==> config.mk <==
export PLATFORM = ihp-sg13g2
export DESIGN_NAME = rr_arbiter_8
export DESIGN_NICKNAME = d
export VERILOG_FILES = /design/src/rtl/rr_arbiter_8_pkg.sv /design/src/rtl/rr_arbiter_8_scan.sv /design/src/rtl/rr_arbiter_8.sv
export SDC_FILE = /design/constraint.sdc
export NUM_CORES = 1
export LEC_CHECK = 0
export BUFFER_PORTS_ARGS = -buffer_cell sg13g2_buf_2
export CAP_MARGIN = 30
export CORE_AREA = 20 20 83 86
export DETAILED_ROUTE_END_ITERATION = 8
export DIE_AREA = 0 0 103 106
export GPL_ROUTABILITY_DRIVEN = 0
export GPL_TIMING_DRIVEN = 0
export PLACE_DENSITY = 0.76
export SLEW_MARGIN = 0
export SYNTH_ARGS = -nofsm -noshare
export SYNTH_HDL_FRONTEND = slang
export SYNTH_SLANG_ARGS = --single-unit
==> constraint.sdc <==
create_clock -name clock -period 2.1 [get_ports clock]
set_input_delay 0.63 -clock clock [delete_from_list [all_inputs] [get_ports clock]]
set_output_delay 0.63 -clock clock [all_outputs]
set_load 0.02 [all_outputs]
==> src/rtl/rr_arbiter_8_pkg.sv <==
// Shared definitions for the 8-way round-robin arbiter: state codes,
// timeout defaults and the enabled 3-to-8 grant decoder.
package rr_arbiter_8_pkg;

   localparam logic [1:0] ST_IDLE  = 2'b00;
   localparam logic [1:0] ST_GRANT = 2'b01;
   localparam logic [1:0] ST_TURN  = 2'b10;

   localparam int unsigned TMO_W_DEF   = 4;
   localparam int unsigned TMO_MAX_DEF = 15;

   function automatic logic [7:0] dec3to8_en(input logic [2:0] sel, input logic en);
      logic [7:0] onehot;
      onehot = '0;
      if (en)
         onehot[sel] = 1'b1;
      return onehot;
   endfunction

endpackage

==> src/rtl/rr_arbiter_8_scan.sv <==
// Round-robin priority scan: rotate req so ptr sits at bit 0, take the
// lowest set bit, then add ptr back (mod 8) to recover the real index.
module rr_priority_scan (
   input  logic [7:0] req,
   input  logic [2:0] ptr,
   output logic [2:0] idx,
   output logic       any
);

   logic [7:0] rot;
   logic [2:0] pick;
   logic       found;

   always_comb begin
      rot   = 8'({req, req} >> ptr);
      pick  = '0;
      found = 1'b0;
      for (int unsigned i = 0; i < 8; i++) begin
         if (rot[i] && !found) begin
            pick  = 3'(i);
            found = 1'b1;
         end
      end
      idx = pick + ptr;
      any = |req;
   end

endmodule

==> src/rtl/rr_arbiter_8.sv <==
// Round-robin arbiter for 8 requesters with hold timeout and a
// one-cycle turnaround between grants.
module rr_arbiter_8
   import rr_arbiter_8_pkg::*;
#(
   parameter int unsigned TMO_W   = TMO_W_DEF,
   parameter int unsigned TMO_MAX = TMO_MAX_DEF
) (
   input  logic       clock,
   input  logic       reset,
   input  logic [7:0] req,
   input  logic       done,
   output logic [7:0] grant,
   output logic [2:0] grant_idx,
   output logic       busy,
   output logic       timeout
);

   localparam logic [TMO_W-1:0] CNT_LAST = TMO_W'(TMO_MAX - 1);

   logic [1:0]       state;
   logic [2:0]       ptr;
   logic [TMO_W-1:0] cnt;
   logic [2:0]       scan_idx;
   logic             scan_any;

   rr_priority_scan u_scan (
      .req (req),
      .ptr (ptr),
      .idx (scan_idx),
      .any (scan_any)
   );

   // Grant is decoded straight from state so an async reset clears it at once.
   assign busy  = (state == ST_GRANT);
   assign grant = dec3to8_en(grant_idx, busy);

   always_ff @(posedge clock or posedge reset) begin
      if (reset) begin
         state     <= ST_IDLE;
         grant_idx <= '0;
         ptr       <= '0;
         cnt       <= '0;
         timeout   <= 1'b0;
      end else begin
         timeout <= 1'b0;
         case (state)
            ST_IDLE: begin
               if (scan_any) begin
                  state     <= ST_GRANT;
                  grant_idx <= scan_idx;
                  cnt       <= '0;
               end
            end
            ST_GRANT: begin
               // done takes precedence so a simultaneous release is not flagged as a timeout
               if (done) begin
                  state <= ST_TURN;
                  ptr   <= grant_idx + 3'd1;
               end else if (cnt == CNT_LAST) begin
                  state   <= ST_TURN;
                  ptr     <= grant_idx + 3'd1;
                  timeout <= 1'b1;
               end else begin
                  cnt <= cnt + 1'b1;
               end
            end
            ST_TURN: state <= ST_IDLE;
            default: state <= ST_IDLE;
         endcase
      end
   end

endmodule

==> impl_results.md, run 1 <==
- Synth Area per Inst: 16.00 um^2
- Syn Std Cell Area: 2175 um^2
- Relative slew slack: 89.34%
- Antenna Diode Count: 0
- Crit-path cells: buf_16, buf_2, buf_8, buf_2, mux4_1, inv_1, o21ai_1, a221oi_1, o21ai_1, o21ai_1, xnor2_1, mux2_1
- Critical path class: reg -> reg
- Die area: 10920 um^2
- Final period utilization: 89.85%
- Clock Skew: 6.313 ps
- Root Buffer: buf_2
- Final wirelength: 4.185 mm
- Pint: 1005 uW
- Core area: 3774 um^2
- Hold buffers post-CTS: 0
- Maxcap violations: 0
- Global-route wire length before repair: 6.897 mm
- Vias after detailed routing: 1112
- Final hold viol count: 0
- Number of synthesized register bits: 13
- Share of cells above drive strength 1: 26.04%
- CTS tree: done
- CTS Buffer Depth: 2
- Cell repeated most along the worst path: o21ai_1
- Post-synthesis sequential area ratio: 29.27%
- Worst slack, placed: 45.62 ps
- Most frequent cells in the layout: buf_2, nand2_1, dfrbpq_1
- CP max stage cell: dfrbpq_1
- Initial DRC Count: 54
- Clock share of power: 5.3%
- Worst EP required: 2170 ps
- Max Clock Freq: 530.0 MHz
- Final number of max-transition violations: 0
- Final min period: 1887 ps
- WL/cell: 24.76 um
- Least-Margin Pin Slew: 267.3 ps
- GRT Util Overall: 5.577%
- Clock Pin Slew Worst Setup and Hold Paths: 80 ps
- Number of buffers created by CTS: 3
- Main synth FF type: dfrbpq_1
- Final worst slack: 213.1 ps
- HP Class: reg -> reg
- Die Y: 106 um
- PwrDens: 634.3 nW/um^2
- Max-fanout violation count: 0
- Comb pwr share: 61.3%
- Drc violations: 0
- Initial core utilization: 57.64%
- Die width: 103 um
- Max IR drop VDD: 5.583 mV
- Nets: 181
- Run status: complete, no violations
- Initial antenna violation count: 0
- Commonest non-fill, non-tap cell in the layout: buf_2
- Sw frac: 35.72%
- Worst setup SP type: flip-flop
- Mapped Nets: 147
- Synth warn: 1
- Number of vias per cell: 6.580
- Unique masters post-synth: 28
- Synth Instances: 136
- Max Fanout on Critical Path: 8
- HPWL Detailed: 3.435 mm
- Area Growth Syn to Fin: 13.26%
- Vias in the first global route: 1139
- Post-route setup TNS: 0 ps
- CP endpoint kind: flip-flop
- Row count: 16
- H-Tree Depth: 1
- Unrepaired setup endpoints after global routing: no
- Clk Latency, worst-skew pair: 180 ps
- TritonRoute pass-1 iters: 4
- Num ports: 24
- Congestion Overflow GR: 0
- Worst path max stage delay: 270 ps
- Tap cell count: 0
- Switching Power: 558.3 uW
- Largest net degree at the start of global routing: 9
- IO buf count: 23
- Sequential share of power: 33.4%
- Num Clock Sinks: 13
- Final setup violation count: 0
- Worst Path Arrival: 1950 ps
- DRT antenna net count: 0
- LEAKAGE: 0.09793 uW
-- Yosys cell counts, types with 2 or more instances --
library cell  instances  share of area [%]
mux4_1                6                 11
a221oi_1              2                1.3
buf_8                 2                2.2
nand4_1               3                1.5
nand3_1               3                1.3
nand2_1              13                4.3
buf_4                 2                1.3
o21ai_1               7                2.9
xnor2_1               4                2.7
nand2b_1              9                3.8
nor3_1                4                1.7
a21oi_1              11                4.6
mux2_2               10                9.2
xor2_1                4                2.7
a21o_1                3                1.8
or3_1                 2                1.2
mux2_1                5                4.2
nor2b_1               4                1.7
nor2_1               11                3.7
nor4_1                3                1.5
dfrbpq_1             13                 29
inv_1                 9                2.3
-- through the flow --
stage | area [um^2] | total power (uW) | cells | hold WS, ps | util, %
final | 2464 | 1563 | 169 | 352.9 | 65.29
after global routing | 2464 | 1665 | 169 | 371.4 | 65.29
after CTS | 2460 | 1562 | 169 | 349.3 | 65.19
after detailed placement | 2428 | 1481 | 165 | 322.8 | 64.33
after global placement | 2384 | 1433 | 159 | 325.7 | 63.17
after floorplan | 2175 | 1270 | 136 | 309.5 | -
-- worst max-delay path, delay by kind of cell (launching register included) --
kind            cells  cell delay [ps]
buf+inv             5              560
compound gates      4              440
mux                 2              370
flops               1              270
xor+xnor            1              120
-- final timing paths --
check | cells after the start | start | end | slack [ps]
worst max register to register | 12 | ptr[1] | grant_idx[2] | 210
worst min register to register | 2 | cnt[3] | cnt[3] | 350
max in group asynchronous | 3 | reset | timeout | 1170
min in group asynchronous | 3 | reset | ptr[0] | 850
worst min-delay path | 2 | cnt[3] | cnt[3] | 350
worst max-delay path | 12 | ptr[1] | grant_idx[2] | 210
-- sequential cells by signal, summed over array words and instances, names as in the netlist --
register / cells
cnt: 4
grant_idx: 3
ptr: 3
state: 2
timeout: 1
-- layout make-up --
class | count | area, um^2
clock inverter | 1 | 5.443
inverter | 9 | 48.99
buffer | 5 | 121.6
multi-input combinational | 109 | 1368
fill | 194 | 1310
sequential | 13 | 636.9
clock buffer | 3 | 27.22
timing repair buffer | 29 | 255.8
-- kinds of logic (layout without fill, tap and decap cells) --
| group | Yosys count | after routing | synth area share (%) |
|---|---|---|---|
| AOI/OAI and AO/OA | 24 | 24 | 11.09 |
| xor gates and xnor gates | 8 | 8 | 5.338 |
| buffers and inverters | 14 | 47 | 7.840 |
| DFF | 13 | 13 | 29.27 |
| muxes | 21 | 21 | 23.85 |
| and+or+nand+nor | 56 | 56 | 22.60 |
-- routing by layer --
layer | wire (um) | share of wire, % | track usage, % | up-vias
Metal4 | 98 | 2.3 | 0 | 0
Metal1 | - | - | - | 565
Metal5 | 0 | 0 | 0 | -
Metal3 | 1644 | 39 | 8.032 | 24
Metal2 | 2442 | 58 | 15.40 | 523
-- power by group through the flow --
stage	Sequential, uW	Clock (uW)	Combinational [uW]
after floorplan	530	0	740
after global placement	523	0	910
final	522	83.0	958
after CTS	521	83.0	958
after detailed placement	529	0	953
after global routing	529	91.4	1040
-- repair_timing --
item | CTS | global route
setup buffers | 0 | 0
setup endpoints to repair | 0 | 2
gates resized for setup | 0 | 2
Note: power is estimated with default switching activity, not from simulation.
==> inputs of run 2 (changes only) <==
GPL_TIMING_DRIVEN = not set   (was 0)
==> impl_results.md, run 2 (synthesis results as in run 1) <==
- Final number of max-transition violations: 0 (unchanged)
- Final min period: 1809 ps (-77.63 ps)
- Final period utilization: 86.15% (-3.7 points)
- Area after DPL: 2313 um^2 (-4.7%)
- Worst slack, placed: 115.0 ps (+69.42 ps)
- Final setup violation count: 0 (unchanged)
- Relative slew slack: 90.33% (+0.99 points)
- Clock Pin Slew Worst Setup and Hold Paths: 70 ps (about the same)
- Sw frac: 36.82% (+1.1 points)
- Crit-path cells: buf_2, mux2_2, mux2_2, or3_2, a221oi_1, o21ai_1, o21ai_1, xnor2_1, mux2_1
- Max Fanout on Critical Path: 7 (-1)
- Worst path buffer plus inverter count: 1 (-4)
- HP Class: reg -> reg
- CP endpoint kind: flip-flop
- Core area: 3774 um^2 (unchanged)
- PostCTS Resize Cnt: 0 (unchanged)
- Placed Instances: 161 (-2.4%)
- Final hold viol count: 0 (unchanged)
- Number of vias per cell: 6.503 (-1.2%)
- Initial antenna violation count: 0 (unchanged)
- Share of cells above drive strength 1: 22.42% (-3.6 points)
- CP top delay family: compound AO/OA/AOI/OAI gates
- Largest net degree at the start of global routing: 9 (unchanged)
- Num Clock Sinks: 13 (unchanged)
- Final wirelength: 4.174 mm (-0.26%)
- Setup Buffers After CTS: 0 (unchanged)
- Switching Power: 538.1 uW (-3.6%)
- CP max stage cell: or3_2
- Worst setup SP type: primary input
- CTS Buffer Depth: 2 (unchanged)
- Post-route setup TNS: 0 ps (unchanged)
- Max Clock Freq: 552.7 MHz (+4.3%)
- Clk Latency, worst-skew pair: 170 ps (about the same)
- H-Tree Depth: 1 (unchanged)
- Clock Skew: 0.8658 ps (-5.447 ps)
- TritonRoute pass-1 iters: 4 (unchanged)
- Max IR drop VDD: 3.888 mV (-30%)
- Unrepaired setup endpoints after global routing: no
- Max-fanout violation count: 0 (unchanged)
- CTS tree: done
- Tap cell count: 0 (unchanged)
- WL/cell: 25.30 um (+2.2%)
- Initial core utilization: 57.64% (unchanged)
- Nets: 177 (-2.2%)
- Commonest non-fill, non-tap cell in the layout: buf_2
- Die Y: 106 um (unchanged)
- Row count: 16 (unchanged)
- Comb pwr share: 57.5% (-3.8 points)
- Sequential share of power: 36.9% (+3.5 points)
- Max reg flops: 4 (unchanged)
- Die width: 103 um (unchanged)
- PwrDens: 622.9 nW/um^2 (-1.8%)
- IO buf count: 23 (unchanged)
- LEAKAGE: 0.1011 uW (+3.3%)
- Final Util: 62.16% (-3.1 points)
- Vias in the first global route: 1068 (-6.2%)
- Drc violations: 0 (unchanged)
- Clock share of power: 5.6% (+0.3 points)
- Final worst slack: 290.8 ps (+77.63 ps)
- Area Growth Syn to Fin: 7.840%
- GRT Util Overall: 5.568% (-0.0096 points)
- Root Buffer: buf_2
- Congestion Overflow GR: 0 (unchanged)
- HPWL Detailed: 3.438 mm (about the same)
- Worst path max stage delay: 190 ps (-80 ps)
- Most flops, register: cnt
- Least-Margin Pin Slew: 242.6 ps (-24.75 ps)
- Final cell count without fillers: 165 (-2.4%)
- Pint: 923.2 uW (-8.1%)
- Run status: complete, no violations
- Maxcap violations: 0 (unchanged)
- Num ports: 24 (unchanged)
- Largest regs: cnt: 4 flops, grant_idx: 3 flops, ptr: 3 flops
- Fin area: 2346 um^2 (-4.8%)
- Vias after detailed routing: 1073 (-3.5%)
- R2R setup slack: 290 ps (+80 ps)
- DRT antenna net count: 0 (unchanged)
- Initial DRC Count: 85 (+57%)
- Hold buffers post-CTS: 0 (unchanged)
- Worst EP required: 2160 ps (about the same)
- Antenna Diode Count: 0 (unchanged)
- Most frequent cells in the layout: buf_2, nand2_1, dfrbpq_1
- Critical path class: in -> reg
- Die area: 10920 um^2 (unchanged)
- Worst Path Arrival: 1870 ps (-80 ps)
- Number of buffers created by CTS: 3 (unchanged)
- Global-route wire length before repair: 6.782 mm (-1.7%)
==> run 2: power groups by stage <==
stage | Combinational, uW | Clock, uW | Sequential [uW]
after CTS | 840 | 86.4 | 539
after global routing | 919 | 96.7 | 548
after floorplan | 740 | 0 | 530
final | 840 | 81.7 | 539
after global placement | 815 | 0 | 542
after detailed placement | 836 | 0 | 548
==> run 2: path summary, 6_finish.rpt <==
path	startpoint	endpoint	cells past startpoint
min in group asynchronous	reset	ptr[2]	2
hold / removal	cnt[3]	cnt[3]	2
setup reg to reg	ptr[1]	grant_idx[2]	9
hold reg to reg	cnt[3]	cnt[3]	2
max in group asynchronous	reset	cnt[1]	3
setup / recovery	req[0]	grant_idx[2]	9
==> run 2: per-layer routing <==
metal	global-route usage, %	up-vias	wire (um)
Metal1	-	556	-
Metal2	16.00	484	2443
Metal3	7.571	33	1578
Metal4	0	0	152
Metal5	0	-	0
==> run 2: final cells by class <==
| type | count | area [um^2] |
|---|---|---|
| Clock buffer | 3 | 27.22 |
| Clock inverter | 1 | 5.443 |
| Fill cell | 201 | 1428 |
| Inverter | 9 | 48.99 |
| Multi-Input combinational cell | 109 | 1368 |
| Sequential cell | 13 | 636.9 |
| Timing Repair Buffer | 30 | 259.5 |
==> run 2: tightest hold or removal path: stages, from the launching register on <==
cell	delay [ps]
dfrbpq_1	200
xor2_1	100
nor2_1	40
==> run 2: through the flow <==
step	total power, uW	hold WS (ps)
finish	1461	370.3
global route	1564	393.2
CTS	1465	365.4
detailed placement	1384	344.5
global placement	1357	330.7
floorplan	1270	309.5
